==> src/rtl/mm_pkg.sv <==
// Shared types and constants for the multimeter's UART receiver and command parser.
package mm_pkg;
    typedef enum logic [1:0] {RX_IDLE, RX_START, RX_DATA, RX_STOP} uart_rx_state_t;
    typedef enum logic [1:0] {P_IDLE, P_ARG, P_EOL} cmd_state_t;
    typedef logic [1:0] result_sel_t;

    localparam logic [7:0] CMD_SEL  = 8'h53;
    localparam logic [7:0] CMD_EN   = 8'h45;
    localparam logic [7:0] CMD_DIS  = 8'h44;
    localparam logic [7:0] ASCII_CR = 8'h0D;
    localparam logic [7:0] ASCII_LF = 8'h0A;

    // Valid 'S' arguments are the ASCII digits '0'..'3'.
    function automatic logic is_sel_arg(input logic [7:0] b);
        return (b >= 8'h30) && (b <= 8'h33);
    endfunction
endpackage

==> src/rtl/uart_rx.sv <==
// 8N1 receiver: rxd synchroniser, mid-bit baud counter and RX FSM.
// Emits each correctly framed byte with a 1-cycle valid pulse, or a frame error pulse.
module uart_rx
    import mm_pkg::*;
#(
    parameter int CLK_FREQ = 100_000_000,
    parameter int BAUD     = 115_200
) (
    input  logic       clk,
    input  logic       rst_n,
    input  logic       clr_i,
    input  logic       rxd_i,
    output logic [7:0] byte_o,
    output logic       byte_valid_o,
    output logic       frame_err_o
);
    localparam int DIV   = (CLK_FREQ + BAUD / 2) / BAUD;
    localparam int CNT_W = $clog2(DIV);
    localparam logic [CNT_W-1:0] HALF_M1 = CNT_W'(DIV / 2 - 1);
    localparam logic [CNT_W-1:0] FULL_M1 = CNT_W'(DIV - 1);

    uart_rx_state_t   state, state_next;
    logic [1:0]       sync;
    logic             rxd_s;
    logic [CNT_W-1:0] cnt;
    logic [2:0]       bit_cnt;
    logic [7:0]       shift;
    logic             cnt_load, shift_en, bit_clr, valid_next, ferr_next;
    logic [CNT_W-1:0] cnt_val;

    assign rxd_s = sync[1];

    always_ff @(posedge clk or negedge rst_n) begin
        if (!rst_n) begin
            state <= RX_IDLE;
        end else if (clr_i) begin
            state <= RX_IDLE;
        end else begin
            state <= state_next;
        end
    end

    always_comb begin
        state_next = state;
        cnt_load   = 1'b0;
        cnt_val    = '0;
        shift_en   = 1'b0;
        bit_clr    = 1'b0;
        valid_next = 1'b0;
        ferr_next  = 1'b0;
        unique case (state)
            RX_IDLE: begin
                if (!rxd_s) begin
                    cnt_load   = 1'b1;
                    cnt_val    = HALF_M1;
                    state_next = RX_START;
                end
            end
            RX_START: begin
                // A start bit that is high again at mid-bit was only a glitch.
                if (cnt == '0) begin
                    if (!rxd_s) begin
                        cnt_load   = 1'b1;
                        cnt_val    = FULL_M1;
                        bit_clr    = 1'b1;
                        state_next = RX_DATA;
                    end else begin
                        state_next = RX_IDLE;
                    end
                end
            end
            RX_DATA: begin
                if (cnt == '0) begin
                    shift_en = 1'b1;
                    cnt_load = 1'b1;
                    cnt_val  = FULL_M1;
                    if (bit_cnt == 3'd7) state_next = RX_STOP;
                end
            end
            RX_STOP: begin
                if (cnt == '0) begin
                    state_next = RX_IDLE;
                    valid_next = rxd_s;
                    ferr_next  = !rxd_s;
                end
            end
            default: state_next = RX_IDLE;
        endcase
    end

    always_ff @(posedge clk or negedge rst_n) begin
        if (!rst_n) begin
            sync         <= 2'b11;
            cnt          <= '0;
            bit_cnt      <= '0;
            shift        <= '0;
            byte_o       <= '0;
            byte_valid_o <= 1'b0;
            frame_err_o  <= 1'b0;
        end else if (clr_i) begin
            sync         <= 2'b11;
            cnt          <= '0;
            bit_cnt      <= '0;
            shift        <= '0;
            byte_o       <= '0;
            byte_valid_o <= 1'b0;
            frame_err_o  <= 1'b0;
        end else begin
            sync <= {sync[0], rxd_i};
            if (cnt_load)        cnt <= cnt_val;
            else if (cnt != '0)  cnt <= cnt - 1'b1;
            if (bit_clr)         bit_cnt <= '0;
            else if (shift_en)   bit_cnt <= bit_cnt + 1'b1;
            if (shift_en)        shift <= {rxd_s, shift[7:1]};
            if (valid_next)      byte_o <= shift;
            byte_valid_o <= valid_next;
            frame_err_o  <= ferr_next;
        end
    end
endmodule

==> src/rtl/uart_rx_cmd.sv <==
// UART command front-end: receives bytes and parses 'S<n>', 'E', 'D' + CR commands
// into override registers for result selection and the UART-transmit enable.
module uart_rx_cmd
    import mm_pkg::*;
#(
    parameter int CLK_FREQ = 100_000_000,
    parameter int BAUD     = 115_200
) (
    input  logic       clk,
    input  logic       rst_n,
    input  logic       rxd_i,
    input  logic       clr_i,
    output logic [7:0] byte_o,
    output logic       byte_valid_o,
    output logic       frame_err_o,
    output logic [1:0] sel_o,
    output logic       sel_valid_o,
    output logic       uart_en_o,
    output logic       uart_en_vld_o,
    output logic       cmd_update_o,
    output logic       cmd_err_o
);
    cmd_state_t  p_state, p_next;
    logic [7:0]  op, op_next;
    result_sel_t arg, arg_next;
    logic        upd_next, err_next;

    uart_rx #(.CLK_FREQ(CLK_FREQ), .BAUD(BAUD)) u_rx (
        .clk          (clk),
        .rst_n        (rst_n),
        .clr_i        (clr_i),
        .rxd_i        (rxd_i),
        .byte_o       (byte_o),
        .byte_valid_o (byte_valid_o),
        .frame_err_o  (frame_err_o)
    );

    always_comb begin
        p_next   = p_state;
        op_next  = op;
        arg_next = arg;
        upd_next = 1'b0;
        err_next = 1'b0;
        // A framing error silently discards any partially received command.
        if (frame_err_o) begin
            p_next = P_IDLE;
        end else if (byte_valid_o) begin
            unique case (p_state)
                P_IDLE: begin
                    if (byte_o == CMD_SEL) begin
                        op_next = byte_o;
                        p_next  = P_ARG;
                    end else if (byte_o == CMD_EN || byte_o == CMD_DIS) begin
                        op_next = byte_o;
                        p_next  = P_EOL;
                    end else if (byte_o != ASCII_CR && byte_o != ASCII_LF) begin
                        err_next = 1'b1;
                    end
                end
                P_ARG: begin
                    if (is_sel_arg(byte_o)) begin
                        arg_next = byte_o[1:0];
                        p_next   = P_EOL;
                    end else begin
                        err_next = 1'b1;
                        p_next   = P_IDLE;
                    end
                end
                P_EOL: begin
                    p_next   = P_IDLE;
                    upd_next = (byte_o == ASCII_CR);
                    err_next = (byte_o != ASCII_CR);
                end
                default: p_next = P_IDLE;
            endcase
        end
    end

    always_ff @(posedge clk or negedge rst_n) begin
        if (!rst_n) begin
            p_state       <= P_IDLE;
            op            <= '0;
            arg           <= '0;
            sel_o         <= '0;
            sel_valid_o   <= 1'b0;
            uart_en_o     <= 1'b0;
            uart_en_vld_o <= 1'b0;
            cmd_update_o  <= 1'b0;
            cmd_err_o     <= 1'b0;
        end else if (clr_i) begin
            p_state       <= P_IDLE;
            op            <= '0;
            arg           <= '0;
            sel_o         <= '0;
            sel_valid_o   <= 1'b0;
            uart_en_o     <= 1'b0;
            uart_en_vld_o <= 1'b0;
            cmd_update_o  <= 1'b0;
            cmd_err_o     <= 1'b0;
        end else begin
            p_state      <= p_next;
            op           <= op_next;
            arg          <= arg_next;
            cmd_update_o <= upd_next;
            cmd_err_o    <= err_next;
            if (upd_next) begin
                if (op == CMD_SEL) begin
                    sel_o       <= arg;
                    sel_valid_o <= 1'b1;
                end else begin
                    uart_en_o     <= (op == CMD_EN);
                    uart_en_vld_o <= 1'b1;
                end
            end
        end
    end
endmodule

==> config.mk <==
export PLATFORM = ihp-sg13g2
export DESIGN_NAME = uart_rx_cmd
export DESIGN_NICKNAME = d
export VERILOG_FILES = /design/src/rtl/mm_pkg.sv /design/src/rtl/uart_rx.sv /design/src/rtl/uart_rx_cmd.sv
export SDC_FILE = /design/constraint.sdc
export NUM_CORES = 1
export LEC_CHECK = 0
export BUFFER_PORTS_ARGS = -buffer_cell sg13g2_buf_4
export CORE_UTILIZATION = 40
export DETAILED_ROUTE_END_ITERATION = 10
export PLACE_DENSITY_LB_ADDON = 0.2
export SLEW_MARGIN = 20
export SYNTH_ARGS = -nofsm -noshare
export SYNTH_HDL_FRONTEND = slang
export SYNTH_SLANG_ARGS = --single-unit
==> constraint.sdc <==
create_clock -name clk -period 2.2 [get_ports clk]
set_clock_uncertainty 0.15 [all_clocks]
set_input_delay 0.44 -clock clk [delete_from_list [all_inputs] [get_ports clk]]
set_output_delay 0.44 -clock clk [all_outputs]
set_load 0.01 [all_outputs]
## After elaboration in Yosys (flattened, before gate mapping)

Cells that the tools add are included.

| word-level totals | value |
|---|---|
| register bits | 54 |
| output and inout bits | 17 |

| cells by class | value |
|---|---|
| $lt $le $gt $ge | 2 |
| multiplexer cells | 78 |
| equality and inequality tests | 22 |
| add/sub/neg operators | 2 |
| reductions and logical operators | 26 |

Operators with widths:

| cell | number |
|---|---|
| $mux W8 | 10 |
| $mux W10 | 6 |
| $mux W2 | 22 |
| $eq A8 B7 Y1 const B | 5 |
| $mux W1 | 31 |
| $pmux W10 S3 | 1 |
| $ne A8 B4 Y1 const B | 2 |
| $reduce_bool A2 Y1 | 8 |
| $ne A3 B2 Y1 const B | 4 |
| $reduce_bool A3 Y1 | 4 |
| $logic_not A10 Y1 | 1 |
| $reduce_bool A10 Y1 | 1 |
| $sub A10 B1 Y10 const B | 1 |
| $mux W3 | 3 |
| $mux W9 | 1 |
| $eq A8 B4 Y1 const B | 1 |
| $ge A8 B6 Y1 const B | 1 |
| $le A8 B6 Y1 const B | 1 |
| $pmux W2 S4 | 1 |
| $reduce_and A4 Y1 | 2 |
| $eq A2 B2 Y1 const B | 3 |
| $pmux W1 S3 | 2 |
| $reduce_and A2 Y1 | 3 |
| $ne A5 B4 Y1 const B | 1 |
| 11 further kinds | 15 |

## Longest topological paths before layout

Gate-level depths: netlist of run 1.

| logic depth | value |
|---|---|
| depth after elaboration | 9 |
| depth in mapped cells | 6 |
| mapped depth without buffers | 4 |

## Cells and area by module

A second synthesis of run 1 with hierarchy kept.

| second synthesis, totals | value |
|---|---|
| cells, all modules | 284 |
| area, all modules | 4840.7 um2 |

Modules (own cells, without submodules):

| module | area an instance (um2) | instances | cells each |
|---|---|---|---|
| uart_rx | 3088.1 | 1 | 180 |
| uart_rx_cmd | 1752.6 | 1 | 104 |

## Least setup slack after synthesis of run 1

OpenSTA, ideal clock, no wires.

| timing | value |
|---|---|
| kind | register to register |
| from | register u_rx.cnt[2] |
| to | register u_rx.bit_cnt[0] |
| cell stages (with the launch flop) | 6 |
| data arrival time | 1.048 ns |
| path slack | 0.878 ns |
| period minus slack after synthesis | 1.322 ns |
| data required time | 1.926 ns |
| cells stage by stage | dfrbpq_1 > or4_2 > buf_8 > nor4_2 > xnor2_1 > nor2_1 |

| between the ends | value |
|---|---|
| cells in the longest elaborated chain, start to end | 5 |
| elaborated cells between the ends (all ways) | 8 |
| classes of those cells | mux: 6; reduce/logical: 2 |

Ends and longest elaborated chain:

| what | line | source |
|---|---|---|
| from (decl) | uart_rx.sv:25 | `logic [CNT_W-1:0] cnt;` |
| from (signal assigned) | uart_rx.sv:110 | `if (cnt_load) cnt <= cnt_val;` |
| from (signal assigned) | uart_rx.sv:111 | `else if (cnt != '0) cnt <= cnt - 1'b1;` |
| $logic_not A10 Y1 (*) | uart_rx.sv:61, uart_rx.sv:73 |  |
| $mux W1 | uart_rx.sv:61 | `if (cnt == '0) begin` |
| $mux W1 | uart_rx.sv:51 | `unique case (state)` |
| $mux W3 | uart_rx.sv:112 | `if (bit_clr) bit_cnt <= '0;` |
| $mux W3 | uart_rx.sv:100 | `end else if (clr_i) begin` |
| to (signal assigned) | uart_rx.sv:113 | `else if (shift_en) bit_cnt <= bit_cnt + 1'b1;` |
| to (decl) | uart_rx.sv:26 | `logic [2:0] bit_cnt;` |

Every way passes the cells marked *; elsewhere a longest branch is shown, timed or not.
A chain may end at the register's enable or synchronous reset.

## Worst setup path after layout of run 1

| timing | value |
|---|---|
| from | register u_rx.cnt[2] |
| to | register u_rx.shift[0] |

| between the ends | value |
|---|---|
| cells in the longest elaborated chain, start to end | 4 |

Ends and longest elaborated chain:

| what | line | source |
|---|---|---|
| $logic_not A10 Y1 | uart_rx.sv:73 | `if (cnt == '0) begin` |
| $mux W1 | uart_rx.sv:73 |  |
| $mux W1 | uart_rx.sv:51 |  |
| $reduce_bool A2 Y1 (no line) | - |  |
| to (signal assigned) | uart_rx.sv:114 | `if (shift_en) shift <= {rxd_s, shift[7:1]};` |
| to (decl) | uart_rx.sv:27 | `logic [7:0] shift;` |

No other way between the ends.

==> impl_summary.txt, run 1 <==
----------------------------------------------------
[Run status]
  Status ... finished clean

[Critical path]
  Standard cell with the maximum stage delay on the critical path ... or4_2
  Top fanout value on the critical path ... 8
  Crit path top cell by count ... buf_1
  Kind of start point of the critical path ... register
  Depth of the worst register-to-register path ... 6
  Kind of critical path ... reg -> reg
  Reg-to-reg startpoint ... u_rx.cnt[2]$_DFFE_PN0P_
  Worst path required time ... 2.16 ns
  CP endpoint kind ... register
  Worst path bufs/invs ... 2
  Critical path depth in cells ... 6
  Crit path max-delay family ... simple AND/OR/NAND/NOR gates
  Worst Path Arrival ... 1.48 ns
  Critical-path cell list ... or4_2 > buf_1 > nor4_2 > buf_1 > nand2_1 > a21oi_1
  Worst setup path startpoint ... u_rx.cnt[2]$_DFFE_PN0P_
  Longest individual stage delay on the worst path ... 0.30 ns

[Detailed routing]
  Drt wl/cell ... 23.7 um
  DRC violation count after routing ... 0
  Metal4 wirelength from detailed routing ... 160 um
  Violation count after the first detailed-route iteration ... 116
  Metal2 layer wirelength in the final routing ... 4.27 mm
  Routed via count ... 2171
  Via density per instance ... 6.44
  1st-pass router iterations ... 4
  Metal3 Wirelength ... 3.57 mm
  Antenna Violating Nets Remaining ... 0
  Routed WL ... 8.00 mm

[Placement]
  Placement-stage worst setup slack ... 0.689 ns
  Post-DP HPWL ... 6.07 mm
  Count of port buffers added during placement ... 20
  Total cell area at the placement stage ... 0.00534 mm^2
  Routability congestion estimate from global placement ... 0.447

[Floorplan]
  I/O pin count ... 21
  Die width ... 147 um
  Floorplan die area ... 0.0216 mm^2
  Vertical die dimension ... 147 um
  Tapcell count ... 0
  Starting Density ... 41.0%
  Core outline area ... 0.0122 mm^2
  Number of placement rows ... 29

[Layout]
  # diodes ... 0
  Most frequent cells in the layout ... dfrbpq_1 (54), nand2_1 (43), a21oi_1 (34)
  Final net count ... 341
  Post-route standard cell area excluding fillers ... 0.00548 mm^2
  Fraction of layout instances using a drive strength above 1 ... 10.4%
  Most common library cell in the layout ignoring fill and taps ... dfrbpq_1
  Growth of design area from synthesis to finish ... 9.58%

[Timing]
  Setup repair after global routing missed its margin ... false
  Worst slew margin ... 83.7%
  Highest Clock Rate ... 0.655 GHz
  Final worst-path cycle share ... 69.3%
  Total negative slack for setup checks ... 0 ns
  Setup violators final ... 0
  Final worst slack ... 0.674 ns
  Final Hold Viols ... 0
  Final max-slew violation count ... 0
  Final critical delay including setup and external delays ... 1.53 ns
  Measured slew at the worst slew-check pin ... 0.409 ns
  Max-fanout violation count ... 0

[Synthesis]
  Syn Nets ... 300
  Sequential-to-total area share from yosys stat ... 52.9%
  Post-Synthesis Cells ... 296
  Ys flop type ... dfrbpq_1
  Netlist area before placement ... 0.00500 mm^2
  Syn_area_per_cell ... 16.9 um^2
  Synth cell types ... 30
  Yosys warnings ... 1
  Total of flip-flops plus latches after synthesis ... 54

[Clocking]
  Clock tree from TritonCTS ... built
  CTS Sinks ... 54
  Clock Tree Root ... buf_4
  Post-cts gate resize count ... 0
  Clock transition time at the flip-flop clock pins of the worst setup and hold paths ... 0.05 ns
  Number of buffers created by CTS ... 9
  Skew-Pair Late Insertion Delay ... 0.24 ns
  Htree depth ... 3
  Deepest clock path buffer count ... 2
  Setup Buffers After CTS ... 0
  CTS hold repair buffers ... 0

[Min path]
  Worst hold path class ... reg -> reg
  Worst hold start ... u_rx.sync[0]$_DFF_PN1_
  Hold path depth ... 1

[Pwr]
  Total design power ... 2.19 mW
  Static power due to leakage ... 442 nW
  Peak VDD IR ... 0.0111 V
  Power per unit of standard cell area ... 400 mW/mm^2

[Global route]
  Initial antenna violation count ... 0
  Vias in the first global route ... 2270
  Maximum number of pins on one net before global-route repair ... 9
  GR Util All Layers ... 5.37%
  First-pass GRT wire length ... 13.4 mm
  GR Overflow Total ... 0

[Flow run]
  Max-cap viol count ... 0

----------------------------------------------------
==> cells in the mapped netlist (2+ instances only) <==
cell type  count  share of area [%]
nor4_1         5                1.1
a21o_1         2               0.51
or3_1          6                1.5
inv_1         15                1.6
or2_1          3               0.54
a21oi_1       34                6.2
or4_2          2               0.65
and3_1         4                1.0
nand2_1       43                6.2
nand4_1       11                2.4
nor4_2         4                1.7
nor2_1        12                1.7
xnor2_1        4                1.2
and4_1         2               0.58
o21ai_1       14                2.5
buf_1          7                1.0
nand3_1        6                1.1
nor3_1        12                2.2
and2_1         4               0.73
nor2b_1       21                3.8
mux2_1        10                3.6
nand2b_1       7                1.3
a22oi_1        2               0.43
or4_1          4                1.2
nand3b_1       4                1.0
dfrbpq_1      54                 53
==> worst register-to-register path, stage by stage, from the launching register on <==
cell and delay, ns:
dfrbpq_1 0.22, or4_2 0.30, buf_1 0.16, nor4_2 0.21
buf_1 0.20, nand2_1 0.08, a21oi_1 0.08
==> power by group <==
group | internal [mW] | switching, mW
registers | 1.41 | 0.0465
clock network | 0.154 | 0.207
logic | 0.155 | 0.220
total | 1.72 | 0.473
==> routing by layer <==
layer / share of wire (%) / track usage [%] / vias to the layer above
Metal2: 53 / 13.5 / 975
Metal4: 2.0 / 0 / 0
Metal1: - / - / 1163
Metal3: 45 / 8.60 / 33
Metal5: 0 / 0 / -
==> registers in the layout, summed over array words and instances (netlist names), 2 cells and up <==
name          count
arg               2
u_rx.cnt         10
u_rx.byte_o       8
u_rx.bit_cnt      3
u_rx.shift        8
p_state           2
u_rx.state        2
op                8
u_rx.sync         2
sel_o             2
==> layout make-up <==
cell class / count / area, um^2
sequential: 54 / 2650
clock buffer: 9 / 131
inverter: 15 / 81.6
clock inverter: 2 / 10.9
fill: 734 / 6730
multi-input combinational: 217 / 2180
timing repair buffer: 40 / 435
==> through the flow <==
stage,hold slack [ns],utilization (%),std cells
2_1_floorplan,0.0964,-,296
3_3_place_gp,0.101,43.7,326
3_5_place_dp,0.104,43.7,326
4_1_cts,0.120,44.9,337
5_1_grt,0.135,44.9,337
6_report,0.115,44.9,337
==> final timing paths <==
kind / end / slack [ns]
setup / recovery: u_rx.shift[0]$_DFFE_PN0P_ / 0.67
hold / removal: u_rx.sync[1]$_DFF_PN1_ / 0.12
setup reg to reg: u_rx.shift[0]$_DFFE_PN0P_ / 0.67
hold reg to reg: u_rx.sync[1]$_DFF_PN1_ / 0.12
max in group asynchronous: u_rx.byte_o[5]$_DFFE_PN0P_ / 1.11
min in group asynchronous: u_rx.cnt[9]$_DFFE_PN0P_ / 0.25
==> kinds of logic after synthesis <==
family                 after synthesis  synth area share, %
buffers and inverters               25                 3.59
XOR/XNOR                             4                 1.16
multiplexers                        10                 3.63
AND/OR/NAND/NOR                    150                 28.8
flip-flops                          54                 52.9
AO/OA/AOI/OAI                       53                 9.94
Note: power is estimated with default switching activity, not from simulation.
==> inputs of run 2 (changes only) <==
clock period = 1.6 ns   (was 2.2 ns; I/O delays follow)
==> run 2 against run 1 <==
Net effect:
- total power is 38% higher
- final cell count increased by 0.89%
- combinational power increased by 43%
- flip-flop and latch count unchanged
- clock power increased by 35%
- via count up 1.3%
- wire length is 2.3% higher
- hold slack worse by 0.059 ns
- critical endpoint is now sel_o[0]$_DFFE_PN0P_
==> impl_summary.txt, run 2 (synthesis gave the netlist of run 1 again) <==
----------------------------------------------------
[Floorplan]
  Vertical die dimension ... 147 um (unchanged)
  Die width ... 147 um (unchanged)
  Tapcell count ... 0 (unchanged)
  Core outline area ... 0.0122 mm^2 (unchanged)
  Number of placement rows ... 29 (unchanged)
  Floorplan die area ... 0.0216 mm^2 (unchanged)
  I/O pin count ... 21 (unchanged)
  Starting Density ... 41.0% (unchanged)

[Critical path]
  Worst path required time ... 1.57 ns (-0.59 ns)
  CP endpoint kind ... register
  Kind of start point of the critical path ... register
  Worst Path Arrival ... 1.42 ns (-0.06 ns)
  Top fanout value on the critical path ... 7 (-1)
  Kind of critical path ... reg -> reg

[Flow run]
  Max-cap viol count ... 0 (unchanged)

[Timing]
  Final max-slew violation count ... 0 (unchanged)
  Max-fanout violation count ... 0 (unchanged)
  Final critical delay including setup and external delays ... 1.44 ns (-0.0828 ns)
  Setup repair after global routing missed its margin ... false
  Setup violators final ... 0 (unchanged)
  Total negative slack for setup checks ... 0 ns (unchanged)
  Measured slew at the worst slew-check pin ... 0.337 ns (-0.0715 ns)
  Final Hold Viols ... 0 (unchanged)
  Final worst-path cycle share ... 90.2% (+21 points)
  Highest Clock Rate ... 0.693 GHz (+5.7%)
  Worst slew margin ... 86.6% (+2.9 points)

[Layout]
  # diodes ... 0 (unchanged)
  Post-route standard cell area excluding fillers ... 0.00551 mm^2 (+0.60%)
  Fraction of layout instances using a drive strength above 1 ... 11.2% (+0.79 points)
  Growth of design area from synthesis to finish ... 10.2%
  Largest reg by FF count ... u_rx.cnt
  Most frequent cells in the layout ... dfrbpq_1 (54), nand2_1 (43), a21oi_1 (34)
  Max FFs per register ... 10 (unchanged)
  Final net count ... 344 (+0.88%)
  Most common library cell in the layout ignoring fill and taps ... dfrbpq_1

[Detailed routing]
  1st-pass router iterations ... 4 (unchanged)
  Routed WL ... 8.19 mm (+2.3%)
  Antenna Violating Nets Remaining ... 0 (unchanged)
  Drt wl/cell ... 24.1 um (+1.4%)
  Routed via count ... 2200 (+1.3%)
  Via density per instance ... 6.47 (+0.44%)
  Violation count after the first detailed-route iteration ... 183 (+58%)
  DRC violation count after routing ... 0 (unchanged)

[Clocking]
  Clock transition time at the flip-flop clock pins of the worst setup and hold paths ... 0.05 ns (about the same)
  Deepest clock path buffer count ... 2 (unchanged)
  Clock tree from TritonCTS ... built
  Htree depth ... 3 (unchanged)
  Setup Buffers After CTS ... 0 (unchanged)
  CTS hold repair buffers ... 0 (unchanged)
  CTS Sinks ... 54 (unchanged)
  Skew-Pair Late Insertion Delay ... 0.23 ns (about the same)
  Clock Tree Root ... buf_4
  Post-cts gate resize count ... 0 (unchanged)
  Number of buffers created by CTS ... 9 (unchanged)

[Global route]
  GR Util All Layers ... 5.44% (+0.065 points)
  Vias in the first global route ... 2256 (-0.62%)
  Maximum number of pins on one net before global-route repair ... 9 (unchanged)
  GR Overflow Total ... 0 (unchanged)
  First-pass GRT wire length ... 13.5 mm (+0.91%)
  Initial antenna violation count ... 0 (unchanged)

[Placement]
  Total cell area at the placement stage ... 0.00537 mm^2 (+0.61%)
  Post-DP HPWL ... 6.17 mm (+1.6%)
  Count of port buffers added during placement ... 20 (unchanged)
  Routability congestion estimate from global placement ... 0.450 (+0.54%)

[Pwr]
  Static power due to leakage ... 443 nW (+0.16%)
  Peak VDD IR ... 0.00523 V (-53%)
  Power per unit of standard cell area ... 550 mW/mm^2 (+37%)

[Min path]
  Worst hold path class ... in -> reg

[Run status]
  Status ... finished clean

----------------------------------------------------
run 2: power by group:
part           switching [mW]  internal (mW)
logic                   0.318          0.218
clock network           0.278          0.211
registers              0.0629           1.94
run 2: per-stage QoR:
| step | power (mW) | utilization [%] | std cells | hold slack (ns) | setup WS [ns] |
|---|---|---|---|---|---|
| 2_1_floorplan | 2.47 | - | 296 | 0.0964 | 0.278 |
| 3_3_place_gp | 2.55 | 44.0 | 329 | 0.0991 | 0.221 |
| 3_5_place_dp | 2.56 | 44.0 | 329 | 0.102 | 0.180 |
| 4_1_cts | 3.04 | 45.2 | 340 | 0.0467 | 0.170 |
| 5_1_grt | 3.16 | 45.2 | 340 | 0.0283 | 0.0484 |
| 6_report | 3.03 | 45.2 | 340 | 0.0565 | 0.157 |
run 2: final cells by class:
class | instances | area [um^2]
Clock buffer | 9 | 131
Timing Repair Buffer | 43 | 468
Sequential cell | 54 | 2650
Inverter | 15 | 81.6
Multi-Input combinational cell | 217 | 2180
Clock inverter | 2 | 10.9
Fill cell | 726 | 6700
run 2: worst paths after layout:
| path | start | end | slack (ns) | cells after the start |
|---|---|---|---|---|
| min | rxd_i | u_rx.sync[0]$_DFF_PN1_ | 0.06 | 2 |
| max in group asynchronous | rst_n | u_rx.byte_o[4]$_DFFE_PN0P_ | 0.73 | 3 |
| max | u_rx.byte_o[5]$_DFFE_PN0P_ | sel_o[0]$_DFFE_PN0P_ | 0.16 | 4 |
| max reg2reg | u_rx.byte_o[5]$_DFFE_PN0P_ | sel_o[0]$_DFFE_PN0P_ | 0.16 | 4 |
| min reg2reg | u_rx.sync[0]$_DFF_PN1_ | u_rx.sync[1]$_DFF_PN1_ | 0.12 | 1 |
| min in group asynchronous | rst_n | u_rx.cnt[9]$_DFFE_PN0P_ | 0.12 | 1 |
run 2: metal layers:
layer	share of wire, %	vias up	wire (um)	global-route usage, %
Metal5	0	-	0	0
Metal4	0.68	0	56	0
Metal3	45	19	3650	8.78
Metal2	55	1012	4480	13.5
Metal1	-	1169	-	-
run 2: critical path, stage by stage (launching register included):
cell	delay, ns
dfrbpq_1	0.23
nor4_1	0.30
nand2_1	0.23
nor3_1	0.22
mux2_1	0.20
==> inputs of run 3 (changes only) <==
CORE_ASPECT_RATIO = 1.1   (was unset)
SLEW_MARGIN = unset   (was 20)
==> run 3 against run 2 <==
Net effect:
- via count increased by 1.9%
- highest routed layer unchanged
- sequential share of layout area is 0.11 points lower
- setup slack got worse by 0.030 ns
- sequential power barely moved
- largest cell class unchanged
- wire length grew 0.27%
- final cell count increased by 0.59%
- final area up 0.23%
- die area barely moved
- first-iteration DRC count fell by 39%
- critical path depth did not move
==> impl_summary.txt, run 3 (synthesis gave the netlist of run 1 again) <==
----------------------------------------------------
[Flow run]
  Max-cap viol count ... 0 (unchanged)

[Global route]
  First-pass GRT wire length ... 13.9 mm (+3.3%)
  Initial antenna violation count ... 0 (unchanged)
  GR Overflow Total ... 0 (unchanged)
  Maximum number of pins on one net before global-route repair ... 9 (unchanged)
  Vias in the first global route ... 2254 (-0.089%)
  GR Util All Layers ... 5.57% (+0.13 points)

[Critical path]
  Worst path bufs/invs ... 0 (unchanged)
  Longest individual stage delay on the worst path ... 0.28 ns (-0.02 ns)
  Crit path max-delay family ... simple AND/OR/NAND/NOR gates
  Top fanout value on the critical path ... 7 (unchanged)
  Standard cell with the maximum stage delay on the critical path ... nor4_1
  Worst path required time ... 1.57 ns (about the same)
  Kind of critical path ... reg -> reg
  CP endpoint kind ... register
  Kind of start point of the critical path ... register
  Critical-path cell list ... nor4_1 > nand2_1 > nor3_1 > mux2_1
  Worst Path Arrival ... 1.44 ns (+0.02 ns)

[Clocking]
  Skew-Pair Late Insertion Delay ... 0.24 ns (about the same)
  Setup Buffers After CTS ... 0 (unchanged)
  Clock transition time at the flip-flop clock pins of the worst setup and hold paths ... 0.05 ns (about the same)
  Clock tree from TritonCTS ... built
  Htree depth ... 3 (unchanged)
  CTS hold repair buffers ... 0 (unchanged)
  Number of buffers created by CTS ... 9 (unchanged)
  Post-cts gate resize count ... 0 (unchanged)
  CTS Sinks ... 54 (unchanged)
  Clock Tree Root ... buf_4
  Deepest clock path buffer count ... 2 (unchanged)

[Timing]
  Max-fanout violation count ... 0 (unchanged)
  Total negative slack for setup checks ... 0 ns (unchanged)
  Worst slew margin ... 86.6% (about the same)
  Final critical delay including setup and external delays ... 1.47 ns (+0.0301 ns)
  Hold Slack ... 0.0568 ns (+0.000349 ns)
  Setup repair after global routing missed its margin ... false
  Measured slew at the worst slew-check pin ... 0.336 ns (-0.00123 ns)
  Final max-slew violation count ... 0 (unchanged)
  Final worst-path cycle share ... 92.1% (+1.9 points)
  Setup violators final ... 0 (unchanged)
  Highest Clock Rate ... 0.679 GHz (-2.0%)
  Final Hold Viols ... 0 (unchanged)

[Layout]
  # diodes ... 0 (unchanged)
  Max FFs per register ... 10 (unchanged)
  Largest reg by FF count ... u_rx.cnt
  Growth of design area from synthesis to finish ... 10.5%
  Most common library cell in the layout ignoring fill and taps ... dfrbpq_1
  Most frequent cells in the layout ... dfrbpq_1 (54), nand2_1 (43), a21oi_1 (34)
  Final net count ... 346 (+0.58%)
  Post-layout utilization of the core ... 45.9% (+0.77 points)
  Fraction of layout instances using a drive strength above 1 ... 10.8% (-0.36 points)

[Pwr]
  Peak VDD IR ... 0.00349 V (-33%)
  Total design power ... 3.03 mW (about the same)
  Fraction of power spent switching nets ... 21.7% (-0.042 points)
  Power share of the combinational group ... 17.6% (about the same)
  Internal ... 2.37 mW (about the same)
  Static power due to leakage ... 423 nW (-4.3%)
  Fraction of power consumed by sequential logic ... 66.2% (about the same)
  Power per unit of standard cell area ... 548 mW/mm^2 (-0.27%)
  Switching Power ... 0.657 mW (-0.23%)
  Clock power share ... 16.2% (about the same)

[Detailed routing]
  Violation count after the first detailed-route iteration ... 112 (-39%)
  Drt wl/cell ... 24.0 um (-0.32%)
  Antenna Violating Nets Remaining ... 0 (unchanged)
  Routed via count ... 2242 (+1.9%)
  Routed WL ... 8.21 mm (+0.27%)
  1st-pass router iterations ... 4 (unchanged)
  Via density per instance ... 6.56 (+1.3%)
  DRC violation count after routing ... 0 (unchanged)

[Min path]
  Worst hold path class ... in -> reg

[Floorplan]
  Core outline area ... 0.0120 mm^2 (-1.5%)
  Number of placement rows ... 30 (+3.4%)
  I/O pin count ... 21 (unchanged)
  Die width ... 142 um (-3.5%)
  Starting Density ... 41.6% (+0.61 points)
  Floorplan die area ... 0.0216 mm^2 (about the same)
  Vertical die dimension ... 152 um (+3.7%)
  Tapcell count ... 0 (unchanged)

[Placement]
  Routability congestion estimate from global placement ... 0.452 (+0.47%)
  Post-DP HPWL ... 6.36 mm (+3.1%)
  Count of port buffers added during placement ... 20 (unchanged)

[Run status]
  Status ... finished clean

----------------------------------------------------
run 3: final timing paths:
check                      slack (ns)  cells past startpoint                  startpoint                      end
setup reg to reg                 0.13                      4  u_rx.byte_o[1]$_DFFE_PN0P_     sel_o[1]$_DFFE_PN0P_
hold reg to reg                  0.12                      1      u_rx.sync[0]$_DFF_PN1_   u_rx.sync[1]$_DFF_PN1_
min in group asynchronous        0.11                      1                       rst_n  u_rx.cnt[0]$_DFFE_PN0P_
hold / removal                   0.06                      2                       rxd_i   u_rx.sync[0]$_DFF_PN1_
setup / recovery                 0.13                      4  u_rx.byte_o[1]$_DFFE_PN0P_     sel_o[1]$_DFFE_PN0P_
max in group asynchronous        0.73                      3                       rst_n        op[2]$_DFFE_PN0P_
run 3: layout make-up:
type	instances	area, um^2
Multi-Input combinational cell	217	2180
Clock inverter	2	10.9
Fill cell	739	6500
Sequential cell	54	2650
Inverter	15	81.6
Timing Repair Buffer	45	481
Clock buffer	9	131
run 3: metrics by stage:
stage	cells	worst slack, ns	cell area, um^2
floorplan	296	0.278	5000
global placement	331	0.170	5380
detailed placement	331	0.134	5380
CTS	342	0.122	5520
global route	342	0.0339	5520
finish	342	0.127	5520
run 3: power groups by stage:
stage	sequential (mW)	combinational [mW]	clock (mW)
global placement	2.03	0.516	0
global route	2.01	0.594	0.559
floorplan	2.02	0.457	0
finish	2.01	0.533	0.492
CTS	2.00	0.528	0.506
detailed placement	2.03	0.526	0
run 3: per-layer routing:
layer	track usage, %	wire [um]	part of all wire [%]	vias to the layer above
Metal3	8.37	3530	43	30
Metal5	0	0	0	-
Metal1	-	-	-	1176
Metal2	14.5	4560	56	1036
Metal4	0	117	1.4	0
